Note: the PDK is modified. The flow below ran on IHP SG13G2 with a modified .lib file, in which the cells' delays, pin capacitances and power were randomly rescaled. The results are therefore not those of the original IHP SG13G2. The other PDK files (.lef, .gds, wire RC) are unchanged.

File: src/rtl/count_watch.sv
// Count watcher: flags compare matches (and, with COUNT_WATCH_WRAP_EN defined,
// all-ones->zero wraps) of an upstream counter and queues them in an event FIFO.
module count_watch #(
    parameter int unsigned FIFO_DEPTH = 4,
    parameter int unsigned CNT_W      = 4
) (
    input  logic             clk,
    input  logic             reset_n,
    input  logic [CNT_W-1:0] count_in,
    input  logic [CNT_W-1:0] cmp_value,
    input  logic             cmp_wr,
    input  logic             ovf_clr,
    output logic             evt_valid,
    input  logic             evt_ready,
    output logic [CNT_W+1:0] evt_data,
    output logic             match_pulse,
    output logic             overflow
);

    localparam int unsigned AW = $clog2(FIFO_DEPTH);
    localparam int unsigned CW = AW + 1;
    localparam int unsigned EW = CNT_W + 2;

    typedef enum logic [1:0] {
        DISARMED = 2'd0,
        ARMED    = 2'd1,
        LOCKOUT  = 2'd2
    } state_t;

    state_t           state_q, state_d;
    logic [CNT_W-1:0] cmp_q, cmp_d;
    logic [EW-1:0]    mem_q [FIFO_DEPTH];
    logic [AW-1:0]    wr_ptr_q, wr_ptr_d;
    logic [AW-1:0]    rd_ptr_q, rd_ptr_d;
    logic [CW-1:0]    cnt_q, cnt_d;
    logic             valid_q, valid_d;
    logic             pulse_q, pulse_d;
    logic             ovf_q, ovf_d;
    logic             is_match, is_wrap, push, pop, full, push_ok;
    logic [EW-1:0]    evt_word;
`ifdef COUNT_WATCH_WRAP_EN
    logic [CNT_W-1:0] prev_q, prev_d;
    logic             prev_valid_q, prev_valid_d;
`endif

    // Next-state logic for the compare FSM, wrap detector and FIFO bookkeeping
    always_comb begin
        state_d  = state_q;
        cmp_d    = cmp_q;
        is_match = 1'b0;
        is_wrap  = 1'b0;
`ifdef COUNT_WATCH_WRAP_EN
        prev_d       = count_in;
        prev_valid_d = 1'b1;
        is_wrap      = prev_valid_q && (prev_q == '1) && (count_in == '0);
`endif
        if (cmp_wr) begin
            cmp_d   = cmp_value;
            state_d = ARMED;
        end else begin
            case (state_q)
                ARMED: begin
                    if (count_in == cmp_q) begin
                        is_match = 1'b1;
                        state_d  = LOCKOUT;
                    end
                end
                LOCKOUT: begin
                    if (count_in != cmp_q) state_d = ARMED;
                end
                default: ;
            endcase
        end

        evt_word = {is_wrap, is_match, count_in};
        push     = is_match | is_wrap;
        pop      = valid_q & evt_ready;
        full     = (cnt_q == CW'(FIFO_DEPTH));
        // A pop on the same edge frees the slot, so a full FIFO can still accept
        push_ok  = push & (~full | pop);

        wr_ptr_d = push_ok ? wr_ptr_q + AW'(1) : wr_ptr_q;
        rd_ptr_d = pop ? rd_ptr_q + AW'(1) : rd_ptr_q;
        cnt_d    = cnt_q + CW'(push_ok) - CW'(pop);
        valid_d  = (cnt_d != '0);
        pulse_d  = is_match;

        if (push && !push_ok) ovf_d = 1'b1;
        else if (ovf_clr)     ovf_d = 1'b0;
        else                  ovf_d = ovf_q;
    end

    // State and control registers
    always_ff @(posedge clk or negedge reset_n) begin
        if (!reset_n) begin
            state_q      <= DISARMED;
            cmp_q        <= '0;
            wr_ptr_q     <= '0;
            rd_ptr_q     <= '0;
            cnt_q        <= '0;
            valid_q      <= 1'b0;
            pulse_q      <= 1'b0;
            ovf_q        <= 1'b0;
`ifdef COUNT_WATCH_WRAP_EN
            prev_q       <= '0;
            prev_valid_q <= 1'b0;
`endif
        end else begin
            state_q      <= state_d;
            cmp_q        <= cmp_d;
            wr_ptr_q     <= wr_ptr_d;
            rd_ptr_q     <= rd_ptr_d;
            cnt_q        <= cnt_d;
            valid_q      <= valid_d;
            pulse_q      <= pulse_d;
            ovf_q        <= ovf_d;
`ifdef COUNT_WATCH_WRAP_EN
            prev_q       <= prev_d;
            prev_valid_q <= prev_valid_d;
`endif
        end
    end

    // Event storage; contents are don't-care while the FIFO is empty
    always_ff @(posedge clk) begin
        if (push_ok) mem_q[wr_ptr_q] <= evt_word;
    end

    assign evt_valid   = valid_q;
    assign evt_data    = mem_q[rd_ptr_q];
    assign match_pulse = pulse_q;
    assign overflow    = ovf_q;

endmodule
File: config.mk
export PLATFORM = ihp-sg13g2
export DESIGN_NAME = count_watch
export DESIGN_NICKNAME = d
export VERILOG_FILES = /design/src/rtl/count_watch.sv
export SDC_FILE = /design/constraint.sdc
export NUM_CORES = 1
export LEC_CHECK = 0
export BUFFER_PORTS_ARGS = -buffer_cell sg13g2_buf_2
export CAP_MARGIN = 40
export CELL_PAD_IN_SITES_DETAIL_PLACEMENT = 1
export CELL_PAD_IN_SITES_GLOBAL_PLACEMENT = 1
export CORE_AREA = 18 18 112 115
export DETAILED_ROUTE_END_ITERATION = 16
export DIE_AREA = 0 0 130 133
export LIB_FILES = /design/modified/sg13g2_stdcell_typ_1p20V_25C.lib
export PLACE_DENSITY_LB_ADDON = 0.1
export SKIP_LAST_GASP = 1
export SLEW_MARGIN = 20
export SYNTH_ARGS = -nofsm -noshare
export SYNTH_HDL_FRONTEND = slang
export SYNTH_SLANG_ARGS = --single-unit
export TNS_END_PERCENT = 20
File: constraint.sdc
create_clock -name clk -period 4 [get_ports clk]
set_clock_uncertainty 0.1 [all_clocks]
set_input_delay 0.8 -clock clk [delete_from_list [all_inputs] [get_ports clk]]
set_output_delay 0.8 -clock clk [all_outputs]
set_load 0.02 [all_outputs]
File: ihp-sg13g2_excerpts/config.mk
# Some lines of ihp-sg13g2/config.mk
# The design's config.mk overrides what is set with ?=.
export DONT_USE_CELLS += \
sg13g2_lgcp_1 \
sg13g2_sighold \
sg13g2_slgcp_1 \
sg13g2_dfrbp_2
export IO_PLACER_V ?= Metal2
export IO_PLACER_H ?= Metal3
export CORE_MARGIN ?= 17.5
export PLACE_DENSITY ?= 0.65
export MIN_ROUTING_LAYER    ?= Metal2
export MAX_ROUTING_LAYER    ?= Metal5
File: ihp-sg13g2_excerpts/tech.lef
# Some lines of ihp-sg13g2/lef/sg13g2_tech.lef
LAYER Metal2
  TYPE ROUTING ;
  DIRECTION VERTICAL ;
  PITCH 0.48 ;
  WIDTH 0.20 ;
END Metal2
LAYER Metal3
  TYPE ROUTING ;
  DIRECTION HORIZONTAL ;
  PITCH 0.42 ;
  WIDTH 0.20 ;
END Metal3
LAYER Metal4
  TYPE ROUTING ;
  DIRECTION VERTICAL ;
  PITCH 0.48 ;
  WIDTH 0.20 ;
END Metal4
LAYER Metal5
  TYPE ROUTING ;
  DIRECTION HORIZONTAL ;
  PITCH 0.42 ;
  WIDTH 0.20 ;
END Metal5
# Some lines of ihp-sg13g2/lef/sg13g2_stdcell.lef
SITE CoreSite
  CLASS CORE ;
  SIZE 0.48 BY 3.78 ;
END CoreSite
File: ihp-sg13g2_excerpts/setRC.tcl
# Some lines of ihp-sg13g2/setRC.tcl
# kohm/um and pF/um, for estimates until the routed wires are extracted.
set_layer_rc -layer Metal2 -resistance 2.53519E-03 -capacitance 1.69121E-04
set_layer_rc -layer Metal3 -resistance 1.54329E-03 -capacitance 1.82832E-04
set_layer_rc -layer Metal4 -resistance 6.31424E-04 -capacitance 1.66454E-04
set_layer_rc -layer Metal5 -resistance 6.84051E-04 -capacitance 8.57431E-05
set_wire_rc -signal -resistance 2.07259E-03 -capacitance 1.73072E-04
set_wire_rc -clock -resistance 2.48603E-03 -capacitance 1.44812E-04
File: ihp-sg13g2_excerpts/modified/cells.lib
/* Modified .lib (not the original IHP SG13G2 values) */
/* An excerpt, not the whole library; the values are the modified ones that the flow read. Cells:
   for some kinds of gate, the type with the most total area after synthesis of run 1. Some cells of
   the worst setup path after layout of run 1 are included. Delay tables are given for some arcs of
   that path, cut to the rows and columns near its slews and loads. Of an arc's conditions, only
   those that set its delay on the path are kept. The other tables are samples, cut to their first
   index points. Other cells, attributes and tables are omitted. */
/* /design/modified/sg13g2_stdcell_typ_1p20V_25C.lib (modified) */
library (sg13g2_stdcell_typ_1p20V_25C) {
  delay_model : table_lookup;
  capacitive_load_unit (1,pf);
  leakage_power_unit : "1pW";
  time_unit : "1ns";
  voltage_unit : "1V";
  nom_voltage : 1.2;
  power_lut_template (POWER_7x7ds1) {
    variable_1 : input_transition_time;
    variable_2 : total_output_net_capacitance;
  }
  lu_table_template (TIMING_DELAY_7x7ds1) {
    variable_1 : input_net_transition;
    variable_2 : total_output_net_capacitance;
  }
  power_lut_template (passive_POWER_7x1ds1) {
    variable_1 : input_transition_time;
  }
  cell (sg13g2_a21oi_1) {
    area : 9.072;
    cell_leakage_power : 112.187;
    pin (Y) {
      direction : "output";
      function : "!((A1*A2)+B1)";
      timing () {
        related_pin : "A1";
        timing_sense : negative_unate;
        timing_type : combinational;
        cell_rise (TIMING_DELAY_7x7ds1) {
          index_1 ("0.0186, 0.0966");
          index_2 ("0.001, 0.0234");
          values ( \
            "0.0544158, 0.207295", \
            "0.0842714, 0.244948" \
          );
        }
      }
    }
    pin (A1) {
      direction : "input";
      capacitance : 0.00235086;
      rise_capacitance : 0.00232902;
      fall_capacitance : 0.0023727;
    }
    pin (A2) {
      direction : "input";
      capacitance : 0.0023786;
      rise_capacitance : 0.00241474;
      fall_capacitance : 0.00234246;
    }
    pin (B1) {
      direction : "input";
      capacitance : 0.00224507;
      rise_capacitance : 0.00230006;
      fall_capacitance : 0.00219008;
    }
  }
  cell (sg13g2_and4_1) {
    area : 14.5152;
    cell_leakage_power : 235.459;
    pin (X) {
      direction : "output";
      function : "(A*B*C*D)";
      timing () {
        related_pin : "A";
        timing_sense : positive_unate;
        timing_type : combinational;
        cell_rise (TIMING_DELAY_7x7ds1) {
          index_1 ("0.0186, 0.0966");
          index_2 ("0.001, 0.0234, 0.039");
          values ( \
            "0.0853373, 0.147487, 0.181663", \
            "0.107895, 0.17056, 0.204675" \
          );
        }
      }
    }
    pin (A) {
      direction : "input";
      capacitance : 0.00180103;
      rise_capacitance : 0.00179086;
      fall_capacitance : 0.00181119;
    }
    pin (B) {
      direction : "input";
      capacitance : 0.0018968;
      rise_capacitance : 0.001923;
      fall_capacitance : 0.0018706;
    }
    pin (C) {
      direction : "input";
      capacitance : 0.0018933;
      rise_capacitance : 0.00192658;
      fall_capacitance : 0.00186003;
    }
    pin (D) {
      direction : "input";
      capacitance : 0.00189935;
      rise_capacitance : 0.0019398;
      fall_capacitance : 0.0018589;
    }
  }
  cell (sg13g2_buf_1) {
    area : 7.2576;
    cell_leakage_power : 118.039;
    pin (X) {
      direction : "output";
      function : "A";
    }
    pin (A) {
      direction : "input";
      capacitance : 0.00219549;
      rise_capacitance : 0.00222395;
      fall_capacitance : 0.00216703;
    }
  }
  cell (sg13g2_buf_2) {
    area : 9.072;
    pin (X) {
      direction : "output";
      function : "A";
      timing () {
        related_pin : "A";
        timing_sense : positive_unate;
        timing_type : combinational;
        cell_fall (TIMING_DELAY_7x7ds1) {
          index_1 ("0.0186, 0.0966");
          index_2 ("0.001, 0.0468");
          values ( \
            "0.0586058, 0.117665", \
            "0.0934356, 0.153743" \
          );
        }
      }
    }
    pin (A) {
      direction : "input";
      capacitance : 0.00254068;
      rise_capacitance : 0.00258311;
      fall_capacitance : 0.00249825;
    }
  }
  cell (sg13g2_dfrbpq_1) {
    area : 48.9888;
    cell_leakage_power : 530.937;
    pin (Q) {
      direction : "output";
      function : "IQ";
      timing () {
        related_pin : "CLK";
        timing_sense : non_unate;
        timing_type : rising_edge;
        cell_rise (TIMING_DELAY_7x7ds1) {
          index_1 ("0.0186, 0.0966, 0.174");
          index_2 ("0.001, 0.0234, 0.039");
          values ( \
            "0.115671, 0.163951, 0.196005", \
            "0.143473, 0.192179, 0.224319", \
            "0.162468, 0.211085, 0.243217" \
          );
        }
      }
    }
    pin (CLK) {
      direction : "input";
      capacitance : 0.00227114;
      rise_capacitance : 0.00243487;
      fall_capacitance : 0.00208012;
      internal_power () {
        rise_power (passive_POWER_7x1ds1) {
          index_1 ("0.0186, 0.0966, 0.174");
          values ( \
            "0.0110468, 0.0106605, 0.0106869" \
          );
        }
      }
    }
    pin (D) {
      direction : "input";
      capacitance : 0.00116409;
      rise_capacitance : 0.00115581;
      fall_capacitance : 0.00117237;
    }
    pin (RESET_B) {
      direction : "input";
      capacitance : 0.00417106;
      rise_capacitance : 0.0041792;
      fall_capacitance : 0.00416427;
    }
    ff (IQ,IQN) {
      clear : "RESET_B'";
      clocked_on : "CLK";
      next_state : "D";
    }
  }
  cell (sg13g2_inv_1) {
    area : 5.4432;
    cell_leakage_power : 61.1131;
    pin (Y) {
      direction : "output";
      function : "!(A)";
      timing () {
        related_pin : "A";
        timing_sense : negative_unate;
        timing_type : combinational;
        cell_rise (TIMING_DELAY_7x7ds1) {
          index_1 ("0.0186, 0.0966, 0.174");
          index_2 ("0.001, 0.0234, 0.039");
          values ( \
            "0.0143953, 0.0594278, 0.0896959", \
            "0.0278834, 0.0891653, 0.120639", \
            "0.0346215, 0.112721, 0.147866" \
          );
        }
      }
    }
    pin (A) {
      direction : "input";
      capacitance : 0.00252336;
      rise_capacitance : 0.0025689;
      fall_capacitance : 0.00247782;
    }
  }
  cell (sg13g2_mux2_1) {
    area : 18.144;
    cell_leakage_power : 229.095;
    pin (X) {
      direction : "output";
      function : "(!S*A0)+(S*A1)";
      timing () {
        related_pin : "S";
        timing_sense : negative_unate;
        timing_type : combinational;
        when : "(A0 * !A1)";
        cell_fall (TIMING_DELAY_7x7ds1) {
          index_1 ("0.3294, 0.6408");
          index_2 ("0.001, 0.0234");
          values ( \
            "0.223782, 0.289763", \
            "0.268417, 0.334422" \
          );
        }
      }
      internal_power () {
        related_pin : "S";
        rise_power (POWER_7x7ds1) {
          index_1 ("0.0186, 0.0966");
          index_2 ("0.001, 0.0234");
          values ( \
            "0.0103475, 0.0107814", \
            "0.0102434, 0.0106553" \
          );
        }
      }
    }
    pin (A0) {
      direction : "input";
      capacitance : 0.00255811;
      rise_capacitance : 0.00259717;
      fall_capacitance : 0.00251903;
    }
    pin (A1) {
      direction : "input";
      capacitance : 0.00265384;
      rise_capacitance : 0.00269275;
      fall_capacitance : 0.00261493;
    }
    pin (S) {
      direction : "input";
      capacitance : 0.00464629;
      rise_capacitance : 0.00468886;
      fall_capacitance : 0.00460371;
    }
  }
  cell (sg13g2_nand2b_1) {
    area : 9.072;
    cell_leakage_power : 214.792;
    pin (Y) {
      direction : "output";
      function : "!(!A_N*B)";
    }
    pin (A_N) {
      direction : "input";
      capacitance : 0.00235429;
      rise_capacitance : 0.00238571;
      fall_capacitance : 0.00232287;
    }
    pin (B) {
      direction : "input";
      capacitance : 0.00317664;
      rise_capacitance : 0.0033009;
      fall_capacitance : 0.00305239;
    }
  }
  cell (sg13g2_nand3_1) {
    area : 9.072;
    pin (Y) {
      direction : "output";
      function : "!(A*B*C)";
      timing () {
        related_pin : "B";
        timing_sense : negative_unate;
        timing_type : combinational;
        cell_fall (TIMING_DELAY_7x7ds1) {
          index_1 ("0.174, 0.3294, 0.6408");
          index_2 ("0.001, 0.0234");
          values ( \
            "0.0916151, 0.24188", \
            "0.113565, 0.293101", \
            "0.14398, 0.375905" \
          );
        }
      }
    }
    pin (A) {
      direction : "input";
      capacitance : 0.00302376;
      rise_capacitance : 0.00306153;
      fall_capacitance : 0.00298599;
    }
    pin (B) {
      direction : "input";
      capacitance : 0.00315996;
      rise_capacitance : 0.00327066;
      fall_capacitance : 0.00304927;
    }
    pin (C) {
      direction : "input";
      capacitance : 0.00312813;
      rise_capacitance : 0.00325526;
      fall_capacitance : 0.00300099;
    }
  }
  cell (sg13g2_nor2_1) {
    area : 7.2576;
    cell_leakage_power : 155.067;
    pin (Y) {
      direction : "output";
      function : "!(A+B)";
    }
    pin (A) {
      direction : "input";
      capacitance : 0.00294946;
      rise_capacitance : 0.00292181;
      fall_capacitance : 0.0029771;
    }
    pin (B) {
      direction : "input";
      capacitance : 0.00283149;
      rise_capacitance : 0.00290299;
      fall_capacitance : 0.00275998;
    }
  }
  cell (sg13g2_nor3_2) {
    area : 16.3296;
    pin (Y) {
      direction : "output";
      function : "!(A+B+C)";
      timing () {
        related_pin : "C";
        timing_sense : negative_unate;
        timing_type : combinational;
        cell_rise (TIMING_DELAY_7x7ds1) {
          index_1 ("0.174, 0.3294");
          index_2 ("0.001, 0.0468, 0.078");
          values ( \
            "0.101387, 0.379272, 0.546123", \
            "0.125099, 0.451098, 0.623011" \
          );
        }
      }
    }
    pin (A) {
      direction : "input";
      capacitance : 0.0055869;
      rise_capacitance : 0.00552309;
      fall_capacitance : 0.00565071;
    }
    pin (B) {
      direction : "input";
      capacitance : 0.00557925;
      rise_capacitance : 0.00557765;
      fall_capacitance : 0.00558084;
    }
    pin (C) {
      direction : "input";
      capacitance : 0.00540469;
      rise_capacitance : 0.00557086;
      fall_capacitance : 0.00523852;
    }
  }
  cell (sg13g2_nor4_2) {
    area : 21.7728;
    pin (Y) {
      direction : "output";
      function : "!(A+B+C+D)";
      timing () {
        related_pin : "B";
        timing_sense : negative_unate;
        timing_type : combinational;
        cell_rise (TIMING_DELAY_7x7ds1) {
          index_1 ("0.0186, 0.0966");
          index_2 ("0.001, 0.0468");
          values ( \
            "0.128746, 0.461263", \
            "0.159444, 0.493569" \
          );
        }
      }
    }
    pin (A) {
      direction : "input";
      capacitance : 0.00558611;
      rise_capacitance : 0.00552158;
      fall_capacitance : 0.00565064;
    }
    pin (B) {
      direction : "input";
      capacitance : 0.00554565;
      rise_capacitance : 0.00552882;
      fall_capacitance : 0.00556246;
    }
    pin (C) {
      direction : "input";
      capacitance : 0.0055019;
      rise_capacitance : 0.00552915;
      fall_capacitance : 0.00547465;
    }
    pin (D) {
      direction : "input";
      capacitance : 0.00536795;
      rise_capacitance : 0.00554712;
      fall_capacitance : 0.00518878;
    }
  }
  cell (sg13g2_o21ai_1) {
    area : 9.072;
    cell_leakage_power : 203.89;
    pin (Y) {
      direction : "output";
      function : "!((A1+A2)*B1)";
      timing () {
        related_pin : "A1";
        timing_sense : negative_unate;
        timing_type : combinational;
        cell_rise (TIMING_DELAY_7x7ds1) {
          index_1 ("0.0186, 0.0966, 0.174");
          index_2 ("0.001, 0.0234, 0.039");
          values ( \
            "0.0634994, 0.212446, 0.314435", \
            "0.0905809, 0.24323, 0.345488", \
            "0.10819, 0.269577, 0.372209" \
          );
        }
      }
    }
    pin (A1) {
      direction : "input";
      capacitance : 0.0034727;
      rise_capacitance : 0.00356811;
      fall_capacitance : 0.00337729;
    }
    pin (A2) {
      direction : "input";
      capacitance : 0.00344082;
      rise_capacitance : 0.00363337;
      fall_capacitance : 0.00324827;
    }
    pin (B1) {
      direction : "input";
      capacitance : 0.00330592;
      rise_capacitance : 0.00339861;
      fall_capacitance : 0.00321323;
    }
  }
  cell (sg13g2_or2_2) {
    area : 10.8864;
    cell_leakage_power : 282.44;
    pin (X) {
      direction : "output";
      function : "(A+B)";
      timing () {
        related_pin : "A";
        timing_sense : positive_unate;
        timing_type : combinational;
        cell_rise (TIMING_DELAY_7x7ds1) {
          index_1 ("0.0186, 0.0966, 0.174");
          index_2 ("0.001, 0.0468, 0.078");
          values ( \
            "0.0625828, 0.129896, 0.170931", \
            "0.101635, 0.16967, 0.210689", \
            "0.128312, 0.198362, 0.239313" \
          );
        }
      }
    }
    pin (A) {
      direction : "input";
      capacitance : 0.00240697;
      rise_capacitance : 0.00239548;
      fall_capacitance : 0.00241846;
    }
    pin (B) {
      direction : "input";
      capacitance : 0.00223796;
      rise_capacitance : 0.00228931;
      fall_capacitance : 0.0021866;
    }
  }
  cell (sg13g2_tiehi) {
    area : 7.2576;
    cell_leakage_power : 109.745;
    pin (L_HI) {
      direction : "output";
      function : "1";
    }
  }
  cell (sg13g2_xnor2_1) {
    area : 14.5152;
    cell_leakage_power : 192.819;
    pin (Y) {
      direction : "output";
      function : "!(A^B)";
      internal_power () {
        related_pin : "B";
        rise_power (POWER_7x7ds1) {
          index_1 ("0.0186, 0.0966, 0.174");
          index_2 ("0.001, 0.0234");
          values ( \
            "0.00930695, 0.00926827", \
            "0.00891244, 0.00909689", \
            "0.00891897, 0.0091132" \
          );
        }
      }
    }
    pin (A) {
      direction : "input";
      capacitance : 0.00460987;
      rise_capacitance : 0.00463708;
      fall_capacitance : 0.00458265;
    }
    pin (B) {
      direction : "input";
      capacitance : 0.00417241;
      rise_capacitance : 0.00418988;
      fall_capacitance : 0.00415495;
    }
  }
  cell (sg13g2_xor2_1) {
    area : 14.5152;
    pin (X) {
      direction : "output";
      function : "(A^B)";
      timing () {
        related_pin : "A";
        timing_sense : positive_unate;
        timing_type : combinational;
        when : "!B";
        cell_fall (TIMING_DELAY_7x7ds1) {
          index_1 ("0.0186, 0.0966");
          index_2 ("0.001, 0.0234");
          values ( \
            "0.0902866, 0.153666", \
            "0.120079, 0.184503" \
          );
        }
      }
    }
    pin (A) {
      direction : "input";
      capacitance : 0.00471112;
      rise_capacitance : 0.00476719;
      fall_capacitance : 0.00465504;
    }
    pin (B) {
      direction : "input";
      capacitance : 0.0042112;
      rise_capacitance : 0.00427775;
      fall_capacitance : 0.00414465;
    }
  }
}
# results with the modified .lib
The excerpt's cells in the synthesized netlist of run 1
- cells by type (library cell ; count ; area of all instances (µm²)):
    dfrbpq_1 ; 36 ; 1763.6
    mux2_1 ; 20 ; 362.9
    xnor2_1 ; 5 ; 72.6
    xor2_1 ; 5 ; 72.6
    a21oi_1 ; 5 ; 45.4
    nand2b_1 ; 5 ; 45.4
    o21ai_1 ; 5 ; 45.4
    buf_1 ; 5 ; 36.3
    nand3_1 ; 4 ; 36.3
    nor2_1 ; 5 ; 36.3
    nor3_2 ; 2 ; 32.7
    and4_1 ; 2 ; 29.0
    inv_1 ; 4 ; 21.8
    nor4_2 ; 1 ; 21.8
    or2_2 ; 1 ; 10.9
    buf_2 ; 1 ; 9.1
    tiehi ; 1 ; 7.3
    types not in the excerpt (11) ; 23 ; 364.7
    all cells ; 130 ; 3013.7

Slew, load and delay along the final worst setup path of run 1
Loads are pin plus wire capacitance. Wire resistance can move a delay away from a plain table lookup.
- path type: in2reg
- input arrival: 0.8000 ns
- arcs (library cell ; pins ; edge in and out ; input wire delay (ns) ; input slew (ns) ; output load (pF) ; cell delay (ns) ; output arrival (ns)):
    buf_2 ; A->X ; fall->fall ; 0.0001 ; 0.0001 ; 0.0224 ; 0.0777 ; 0.8778
    xor2_1 ; A->X ; fall->fall ; 0.0001 ; 0.0438 ; 0.0116 ; 0.1299 ; 1.0078
    nor4_2 ; B->Y ; fall->rise ; 0.0001 ; 0.0880 ; 0.0220 ; 0.3091 ; 1.3170
    nand3_1 ; B->Y ; rise->fall ; 0.0004 ; 0.2867 ; 0.0179 ; 0.2364 ; 1.5538
    nor3_2 ; C->Y ; fall->rise ; 0.0003 ; 0.1880 ; 0.0414 ; 0.3520 ; 1.9061
    mux2_1 ; S->X ; rise->fall ; 0.0007 ; 0.3617 ; 0.0035 ; 0.2358 ; 2.1426
- arrival time: 2.1426 ns
- data required time: 4.0314 ns
- slack: 1.8888 ns

# results with the modified .lib
==> impl_results.md, run 1 <==
* Seq/Total Area, Yosys at 58.5%
* CTS tree: done
* Crit-path cells: buf_2, xor2_1, nor4_2, nand3_1, nor3_2, mux2_1
* Post-CTS Resized at 0
* Leak at ~0.61 uW
* Area Growth Syn to Fin at 14.9%
* Slew HR at between 80% and 90%
* Post-layout util at 39.1%
* Setup-failing EPs final at 0
* Non-Filler Instances at approximately 180
* GR Util All Layers at about 4.4%
* Synthesized area per cell at roughly 23 um^2
* Placed cells at about 170
* #FFs+latches synth at 36
* Routability congestion estimate at about 0.48
* Worst Path Max Fanout at 6
* CP peak stage delay at 0.35 ns
* First-pass GRT wire length at 7870 um
* Routed vias/inst at slightly below 6
* DRT iter0 DRCs at just over 80
* Worst path arrival time at 2.14 ns
* Max-cap viol count at 0
* Hold-fix buffers, CTS at 0
* Area of the multi-input gates at approximately 0.0012 mm^2
* Fillers at 593
* CTS Buf Count at 9
* Fmax at approximately 0.47 GHz
* Clock latency on the worst-skew pair at about 0.22 ns
* Post-Synthesis Cells at 130
* Net Sw Frac at between 15 and 20%
* Placed wire-length estimate at approximately 3700 um
* RSZ-0062 raised after global routing: false
* Nets at 190
* Clk slew on worst S/H paths at roughly 0.040 ns
* Clk sink count at 36
* Clock Power Share at a little under a fifth
* Count of TritonRoute iterations in the first routing pass at 4
* Fraction of layout cells with a size suffix above 1 at between 10% and 20%
* Worst Max-Slew Pin Slew at between 0.3 and 0.4 ns
* Comb pwr share at 22.6%
* Synth unique cells at 28
* Core Box Area at 0.00885 mm^2
* Die area at 0.0173 mm^2
* Routed wire length at approximately 5000 um
* Die X at approximately 130 um
* Internal Power at around 1000 uW
* Max clock buf depth at 2
* Storage cell area at 0.00176 mm^2
* Critical Path Sink Type: flop
* Crit Path Class: in -> reg
* Status: finished clean
* Setup Buffers After CTS at 0
* Setup total negative slack at 0 ns
* PwrDens at around 350 mW/mm^2
* Commonest non-fill, non-tap cells in the layout: 36 x dfrbpq_1, 20 x mux2_1, 20 x buf_2, 20 x tiehi, 9 x buf_4
* Max stage delay cell, worst path: nor3_2
* Flop pwr share at approximately 60%
* Worst vdd ir at 1.52 mV
* Req. time, crit path at a little over 4 ns
* Final Hold Vio Count at 0
* CP startpoint kind: input port
* CTS Root Cell: buf_4
* Drc violations at 0
* Psw at roughly 240 uW
* N_diodes at 0
* Min Tclk post-route at between 2 and 2.5 ns
* Cell row count at 25
* Io pins at 22
* Tap Cells at 0
* GR Overflow Total at 0
* Largest net degree at the start of global routing at 9
* Routed len/inst at roughly 28 um
* Commonest non-fill, non-tap cell in the layout: dfrbpq_1
* Port bufs at 20
* Number of global-route vias before repair at 1161
* Pins Over Slew Limit at 0
* Tcrit/Tclk final at between 50% and 60%
* Syn. warnings at 1
* H-Tree Depth at 3
* Max-fanout violation count at 0
* Initial antenna violation count at 0
* HP Class: reg -> reg
* Antenna Nets Post-Route at 0
* Mapped Area at between 0.003 and 0.004 mm^2
* Die height at roughly 130 um
* DR vias at about 1100
* Starting Density at between 30 and 40%
## kinds of logic (layout without fill, tap and decap cells)
kind of cell / Yosys count / in the layout / share of synthesized area, %
AOI/OAI and AO/OA: 12 / 12 / 3.97
xor gates and xnor gates: 10 / 10 / 4.82
buffers and inverters: 10 / 40 / 2.23
DFF: 36 / 36 / 58.5
muxes: 25 / 25 / 18.4
other: 2 / 21 / 0.482
and+or+nand+nor: 35 / 35 / 11.6
## per-layer routing
metal	GRT usage (%)	routed length (um)
Metal2	11.6	2730
Metal4	0	46
Metal3	6.78	2230
Metal5	0	3
## final timing paths
check                                      start  slack, ns  depth (start not counted)                       to
max                                  count_in[2]       1.89                          6    mem_q[1][3]$_DFFE_PP_
min                        mem_q[2][4]$_DFFE_PP_       0.13                          1    mem_q[2][4]$_DFFE_PP_
max reg2reg                 cmp_q[2]$_DFFE_PN0P_       2.43                          5    mem_q[1][3]$_DFFE_PP_
min reg2reg                mem_q[2][4]$_DFFE_PP_       0.13                          1    mem_q[2][4]$_DFFE_PP_
max in group asynchronous                reset_n       2.96                          2     cmp_q[2]$_DFFE_PN0P_
min in group asynchronous                reset_n       0.82                          2  wr_ptr_q[0]$_DFFE_PN0P_
## flip-flops by register name, indices dropped and copies added, names as in the netlist
name	flops
state_q	2
cnt_q	3
cmp_q	4
overflow	1
wr_ptr_q	2
evt_valid	1
match_pulse	1
rd_ptr_q	2
mem_q	20
## Yosys cell counts
library cell   n  area, um^2
a21oi_1        5        45.4
a221oi_1       2        29.0
and2_1         2        18.1
and3_1         2        25.4
and4_1         2        29.0
buf_1          5        36.3
buf_2          1        9.07
dfrbpq_1      36        1760
inv_1          4        21.8
mux2_1        20         363
mux4_1         5         191
nand2_1        6        43.5
nand2b_1       5        45.4
nand3_1        4        36.3
nand4_1        1        10.9
nor2_1         5        36.3
nor2_2         1        10.9
nor3_1         1        9.07
nor3_2         2        32.7
nor4_1         1        10.9
nor4_2         1        21.8
o21ai_1        5        45.4
or2_1          1        9.07
or2_2          1        10.9
tiehi          1        7.26
tielo          1        7.26
xnor2_1        5        72.6
xor2_1         5        72.6
## power by group through the flow
stage	Clock, uW	Sequential, uW	Combinational (uW)
after floorplan	0	695	227
after detailed placement	0	734	280
final	225	724	277
after CTS	233	728	282
after global placement	0	729	274
after global routing	249	738	299
## worst max-delay path: cells and delay by family
kind	cells	cell delay, ns
xor+xnor	1	0.13
mux	1	0.24
simple gates	3	0.90
buf+inv	1	0.08
## through the flow
stage                     setup WS (ns)  hold slack (ns)  total power, uW  instance area (um^2)
after detailed placement           1.62            0.121             1010                  3310
after floorplan                    2.02            0.104              922                  3150
after CTS                          1.84            0.130             1240                  3460
after global placement             1.68            0.116             1000                  3310
after global routing               1.73            0.150             1290                  3460
final                              1.89            0.125             1230                  3460
## final cells by class
class,instances,area share (%)
Multi-Input combinational cell,82,33.8
Timing Repair Buffer,23,5.87
Clock buffer,9,3.77
Clock inverter,4,0.629
Sequential cell,36,50.9
Tie cell,21,4.40
Inverter,4,0.629
Note: power is estimated with default switching activity, not from simulation.
==> run 2: changes to the inputs <==
Clock period 4 ns to 1.9 ns, I/O delays scaled along.
# results with the modified .lib
==> impl_results.md, run 2 (synthesis results as in run 1) <==
* Status: finished clean (unchanged)
* Die X at 130 um (unchanged)
* DRT iter0 DRCs at 57 (was 83)
* RSZ-0062 raised after global routing: false (unchanged)
* CP startpoint kind: input port (unchanged)
* Fmax at slightly below 0.7 GHz
* Hold Startpoint: mem_q[2][4]$_DFFE_PP_ (unchanged)
* GR Overflow Total at 0 (unchanged)
* CP peak stage delay at 0.29 ns (was 0.35 ns)
* Post-CTS Resized at 0 (unchanged)
* Commonest non-fill, non-tap cells in the layout: 36 x dfrbpq_1, 20 x mux2_1, 20 x buf_2, 20 x tiehi, 11 x buf_1 (was 36 x dfrbpq_1, 20 x mux2_1, 20 x buf_2, 20 x tiehi, 9 x buf_4)
* Clk sink count at 36 (unchanged)
* Leak at 0.600 uW (was 0.609 uW)
* Drc violations at 0 (unchanged)
* Commonest non-fill, non-tap cell in the layout: dfrbpq_1 (unchanged)
* Min-Delay Path Depth at 1 (unchanged)
* Largest net degree at the start of global routing at 9 (unchanged)
* Max clock buf depth at 2 (unchanged)
* DR vias at 1058 (was 1067)
* HP Class: reg -> reg (unchanged)
* Worst vdd ir at 4.14 mV (was 1.52 mV)
* Critical Path Sink Type: flop (unchanged)
* Tcrit/Tclk final at between 70% and 80%
* Worst path arrival time at 1.49 ns (was 2.14 ns)
* Min Tclk post-route at about 1.5 ns
* PwrDens at 734 mW/mm^2 (was 354 mW/mm^2)
* Reg2reg end: mem_q[1][2]$_DFFE_PP_ (was mem_q[1][3]$_DFFE_PP_)
* Max stage delay cell, worst path: nor3_2 (unchanged)
* Pins Over Slew Limit at 0 (unchanged)
* Clock latency on the worst-skew pair at 0.22 ns (about the same)
* Req. time, crit path at 1.93 ns (was 4.03 ns)
* Routed wire length at 5070 um (was 5010 um)
* Crit-path cells: buf_2, xor2_1, nor4_2, nand3_1, nor3_2, mux2_1 (unchanged)
* Final Hold Vio Count at 0 (unchanged)
* Antenna Nets Post-Route at 0 (unchanged)
* CP bufs+invs at 1 (unchanged)
* Post-layout util at 39.8% (was 39.1%)
* Max reg flops at 20 (unchanged)
* Cell row count at 25 (unchanged)
* H-Tree Depth at 3 (unchanged)
* Nets at 198 (was 190)
* Count of TritonRoute iterations in the first routing pass at 4 (unchanged)
* Routability congestion estimate at 0.472 (was 0.475)
* Reg2Reg Launch Point: cmp_q[2]$_DFFE_PN0P_ (unchanged)
* Setup total negative slack at 0 ns (unchanged)
* WHS at 0.127 ns (was 0.125 ns)
* Tap Cells at 0 (unchanged)
* GR Util All Layers at 4.53% (was 4.42%)
* Crit Path Class: in -> reg (unchanged)
* Placed wire-length estimate at 3940 um (was 3750 um)
* First-pass GRT wire length at 8160 um (was 7870 um)
* CTS Buf Count at 9 (unchanged)
* Die height at 133 um (unchanged)
* N_diodes at 0 (unchanged)
* Routed len/inst at 27.1 um (was 28.0 um)
* Port bufs at 20 (unchanged)
* Starting Density at 34.1% (unchanged)
* Slew HR at 88.2% (was 85.6%)
* CTS Root Cell: buf_4 (unchanged)
* CTS tree: done (unchanged)
* Worst Max-Slew Pin Slew at 0.295 ns (was 0.362 ns)
* Die area at 0.0173 mm^2 (unchanged)
* Fraction of layout cells with a size suffix above 1 at 18.2% (was 19.0%)
* Number of global-route vias before repair at 1223 (was 1161)
* Top delay family on crit path: simple AND/OR/NAND/NOR gates (unchanged)
* Clk slew on worst S/H paths at 0.04 ns (about the same)
* Largest register by flop count: mem_q (unchanged)
* Area Growth Syn to Fin at 16.8% (was 14.9%)
* Max-cap viol count at 0 (unchanged)
* Worst Path Max Fanout at 6 (unchanged)
* Setup Buffers After CTS at 0 (unchanged)
* Max-fanout violation count at 0 (unchanged)
* Routed vias/inst at 5.66 (was 5.96)
* Worst Reg-to-Reg Cells at 5 (unchanged)
* Hold-fix buffers, CTS at 0 (unchanged)
* Setup-failing EPs final at 0 (unchanged)
* Largest registers: mem_q x20, cmp_q x4, cnt_q x3 (unchanged)
* Io pins at 22 (unchanged)
* R2r setup slk at 0.55 ns (was 2.43 ns)
* Core Box Area at 0.00885 mm^2 (unchanged)
* Initial antenna violation count at 0 (unchanged)
* Hold worst-path end: mem_q[2][4]$_DFFE_PP_ (unchanged)
==> run 2: cell types whose count changed in the layout (fill, tap and decap cells not counted) <==
cell   change
buf_1      +8
==> run 2: where the power goes <==
part / switching, uW / internal (uW)
registers: 141 / 1380
logic: 195 / 395
clock network: 166 / 303
total: 502 / 2080
==> run 2: worst max path at each step <==
stage	start	to	slack, ns	cells past startpoint
2_1_floorplan	count_in[2]	mem_q[1][0]$_DFFE_PP_	0.34	5
3_3_place_gp	count_in[2]	mem_q[1][3]$_DFFE_PP_	0.24	6
3_5_place_dp	count_in[2]	mem_q[1][2]$_DFFE_PP_	0.20	6
4_1_cts	count_in[2]	mem_q[1][2]$_DFFE_PP_	0.43	6
5_1_grt	count_in[2]	mem_q[1][2]$_DFFE_PP_	0.35	6
6_report	count_in[2]	mem_q[1][2]$_DFFE_PP_	0.44	6
==> run 2: layout make-up <==
cell class              instances  area (um^2)
flip-flops and latches         36         1760
clock inverters                 4         21.8
multi-input cells              82         1170
inverters                       4         21.8
fillers                       592         5330
tie cells                      21          152
clock buffers                   9          131
repair buffers                 31          261
==> run 2: metal layers <==
layer   part of all wire, %  wire [um]  up-vias  global-route usage, %
Metal1                    -          -      581                      -
Metal2                   55       2810      473                   11.8
Metal3                   44       2230        4                   6.98
Metal4                 0.53         27        0                      0
Metal5                    0          0        -                      0
==> run 2: worst reg2reg max path, stage by stage (launching register included) <==
cell and delay, ns:
dfrbpq_1 0.14, xor2_1 0.12, nor4_2 0.20, nand3_1 0.19, nor3_2 0.29, mux2_1 0.23
==> run 2: per-stage QoR <==
step | power, uW | instance area (um^2) | worst slack, ns | instances
2_1_floorplan | 1940 | 3150 | 0.343 | 149
3_3_place_gp | 2110 | 3370 | 0.237 | 174
3_5_place_dp | 2140 | 3370 | 0.196 | 174
4_1_cts | 2610 | 3520 | 0.426 | 187
5_1_grt | 2710 | 3520 | 0.352 | 187
6_report | 2580 | 3520 | 0.442 | 187
==> run 3: changes to the inputs <==
Settings changed: ABC_AREA set to 1, CORE_AREA 18 18 112 115 to 18 18 113 116, DIE_AREA 0 0 130 133 to 0 0 131 134.
Clock period 1.9 ns to 1.4 ns, I/O delays scaled along.
# results with the modified .lib
==> impl_results.md, run 3 <==
* Clk slew on worst S/H paths at 0.04 ns (about the same)
* Max reg flops at 20 (unchanged)
* Die height at 134 um (was 133 um)
* #FFs+latches synth at 36 (unchanged)
* H-Tree Depth at 3 (unchanged)
* Die X at 131 um (was 130 um)
* Max-fanout violation count at 0 (unchanged)
* CP startpoint kind: flop (was input port)
* Highest routed layer: Metal4 (unchanged)
* Pwr Total at 3460 uW (was 2580 uW)
* Core Box Area at 0.00894 mm^2 (was 0.00885 mm^2)
* DRT iter0 DRCs at 80 (was 57)
* Worst Path Max Fanout at 6 (unchanged)
* GR Overflow Total at 0 (unchanged)
* Synthesized area per cell at 16.7 um^2 (was 23.2 um^2)
* WHS at 0.116 ns (was 0.127 ns)
* Post-Synthesis Cells at 182 (was 130)
* Placement Cell Area at 0.00344 mm^2 (was 0.00337 mm^2)
* Synth unique cells at 21 (was 28)
* Min Tclk post-route at around 1.3 ns
* Routed len/inst at 22.9 um (was 27.1 um)
* Top_reg_cell synth: dfrbpq_1 (unchanged)
* Count of TritonRoute iterations in the first routing pass at 4 (unchanged)
* Setup Buffers After CTS at 0 (unchanged)
* Fmax at 0.794 GHz
* Hold-fix buffers, CTS at 0 (unchanged)
* Routed wire length at 5540 um (was 5070 um)
* Commonest non-fill, non-tap cells in the layout: 36 x o21ai_1, 36 x dfrbpq_1, 33 x nand2_1, 29 x inv_1, 21 x buf_2 (was 36 x dfrbpq_1, 20 x mux2_1, 20 x buf_2, 20 x tiehi, 11 x buf_1)
* Reg2Reg Launch Point: cmp_q[2]$_DFFE_PN0P_ (unchanged)
* Nets at 253 (was 198)
* Seq/Total Area, Yosys at 57.9% (was 58.5%)
* Area Growth Syn to Fin at 18.0% (was 16.8%)
* Placed wire-length estimate at 4400 um (was 3940 um)
* Post-route setup slack at 0.140 ns (was 0.442 ns)
* R2r setup slk at 0.20 ns (was 0.55 ns)
* PwrDens at 962 mW/mm^2 (was 734 mW/mm^2)
* Tap Cells at 0 (unchanged)
* Routed vias/inst at 5.39 (was 5.66)
* Non-Filler Instances at 242 (was 187)
* GR Util All Layers at 4.80% (was 4.53%)
* Mapped Area at 0.00305 mm^2 (was 0.00301 mm^2)
* Clk sink count at 36 (unchanged)
* Fin area at 0.00360 mm^2 (was 0.00352 mm^2)
* RSZ-0062 raised after global routing: false (unchanged)
* Setup-failing EPs final at 0 (unchanged)
* Pins Over Slew Limit at 0 (unchanged)
* Crit Path Class: reg -> out (was in -> reg)
* CTS tree: done (unchanged)
* DR vias at 1304 (was 1058)
* Fraction of layout cells with a size suffix above 1 at 16.1% (was 18.2%)
* HP Class: in -> async (was reg -> reg)
* Metal4 WL at 29 um (was 27 um)
* Tcrit/Tclk final at between 80% and 90%
* Largest registers: mem_q x20, cmp_q x4, cnt_q x3 (unchanged)
* Slew HR at 92.4% (was 88.2%)
* Cell row count at 25 (unchanged)
* Largest register by flop count: mem_q (unchanged)
* Initial antenna violation count at 0 (unchanged)
* Io pins at 22 (unchanged)
* Reg2reg end: mem_q[3][0]$_DFFE_PP_ (was mem_q[1][2]$_DFFE_PP_)
* Post-synth top cells: 36 x dfrbpq_1, 36 x o21ai_1, 33 x nand2_1, 25 x inv_1, 11 x xnor2_1 (was 36 x dfrbpq_1, 20 x mux2_1, 6 x nand2_1)
* Routability congestion estimate at 0.498 (was 0.472)
* Worst Reg-to-Reg Cells at 11 (was 5)
* Final Hold Vio Count at 0 (unchanged)
* Req. time, crit path at 1.02 ns (was 1.93 ns)
* Critical Path Sink Type: primary output (was flop)
* Drc violations at 0 (unchanged)
* DRT Metal2 WL at 3120 um (was 2810 um)
* WL Metal3 at 2380 um (was 2230 um)
* Max-cap viol count at 0 (unchanged)
* Number of global-route vias before repair at 1475 (was 1223)
* Post-placement setup slack at -0.0158 ns (was 0.196 ns)
* Worst Max-Slew Pin Slew at 0.191 ns (was 0.295 ns)
* CTS Buf Count at 9 (unchanged)
* Port bufs at 20 (unchanged)
* Syn. warnings at 1 (unchanged)
* Clock latency on the worst-skew pair at 0.21 ns (was 0.22 ns)
* Post-synth top area share at 57.9% (was 58.5%)
* Leak at 0.589 uW (was 0.600 uW)
* Status: finished clean (unchanged)
* Worst vdd ir at 7.75 mV (was 4.14 mV)
* Largest net degree at the start of global routing at 9 (unchanged)
* CTS Root Cell: buf_4 (unchanged)
* Largest area contributor in the netlist: dfrbpq_1 (unchanged)
* Fillers at 636 (was 592)
* Die area at 0.0176 mm^2 (was 0.0173 mm^2)
* Post-CTS Resized at 0 (unchanged)
* First-pass GRT wire length at 8970 um (was 8160 um)
* Antenna Nets Post-Route at 0 (unchanged)
* N_diodes at 0 (unchanged)
* Max clock buf depth at 2 (unchanged)
* Top post-synthesis cells by area: dfrbpq_1 58%, o21ai_1 11%, nand2_1 7.9% (was dfrbpq_1 59%, mux2_1 12%, mux4_1 6.3%)
* Worst path arrival time at 0.88 ns (was 1.49 ns)
* Starting Density at 34.1% (about the same)
* Placed cells at 229 (was 174)
## run 3: power breakdown
| part | total [uW] | switching, uW | internal (uW) |
|---|---|---|---|
| combinational | 885 | 456 | 429 |
| sequential | 1940 | 140 | 1800 |
| clock | 634 | 222 | 412 |
| total | 3460 | 818 | 2640 |
## run 3: metal layers
layer / global-route usage, % / vias to the layer above
Metal1: - / 711
Metal2: 12.9 / 581
Metal3: 7.15 / 12
Metal4: 0 / 0
Metal5: 0 / -
## run 3: kinds of logic after synthesis
group	after synthesis	synth area share [%]
mux	4	2.38
xor+xnor	11	5.24
flops	36	57.9
buf+inv	30	5.78
compound gates	39	11.9
other cells	2	0.476
simple gates	60	16.4
## run 3: metrics by stage
stage	utilization (%)	setup TNS, ns
2_1_floorplan	-	0
3_3_place_gp	38.5	0
3_5_place_dp	38.5	-0.0288
4_1_cts	40.2	0
5_1_grt	40.2	0
6_report	40.2	0
## run 3: worst max path at each step
| stage | cells past startpoint | start | endpoint | slack (ns) |
|---|---|---|---|---|
| 6_report | 5 | rd_ptr_q[0]$_DFFE_PN0P_ | evt_data[3] | 0.14 |
| 3_3_place_gp | 12 | count_in[1] | mem_q[3][0]$_DFFE_PP_ | 0.02 |
| 2_1_floorplan | 9 | count_in[2] | evt_valid$_DFF_PN0_ | 0.21 |
| 4_1_cts | 5 | rd_ptr_q[0]$_DFFE_PN0P_ | evt_data[3] | 0.12 |
| 3_5_place_dp | 12 | count_in[2] | mem_q[3][0]$_DFFE_PP_ | -0.02 |
| 5_1_grt | 5 | rd_ptr_q[0]$_DFFE_PN0P_ | evt_data[3] | 0.05 |
## run 3: area by class of cell
| class | count | area, um^2 | share of cell area [%] |
|---|---|---|---|
| Timing Repair Buffer | 32 | 292 | 8.12 |
| Clock inverter | 4 | 21.8 | 0.605 |
| Tie cell | 21 | 152 | 4.24 |
| Inverter | 26 | 143 | 3.99 |
| Clock buffer | 9 | 131 | 3.63 |
| Sequential cell | 36 | 1760 | 49.0 |
| Multi-Input combinational cell | 114 | 1090 | 30.4 |
## run 3: critical path, stage by stage, from the launching register on
cell,delay [ns]
dfrbpq_1,0.14
inv_1,0.09
buf_1,0.15
o21ai_1,0.08
o21ai_1,0.09
buf_2,0.12
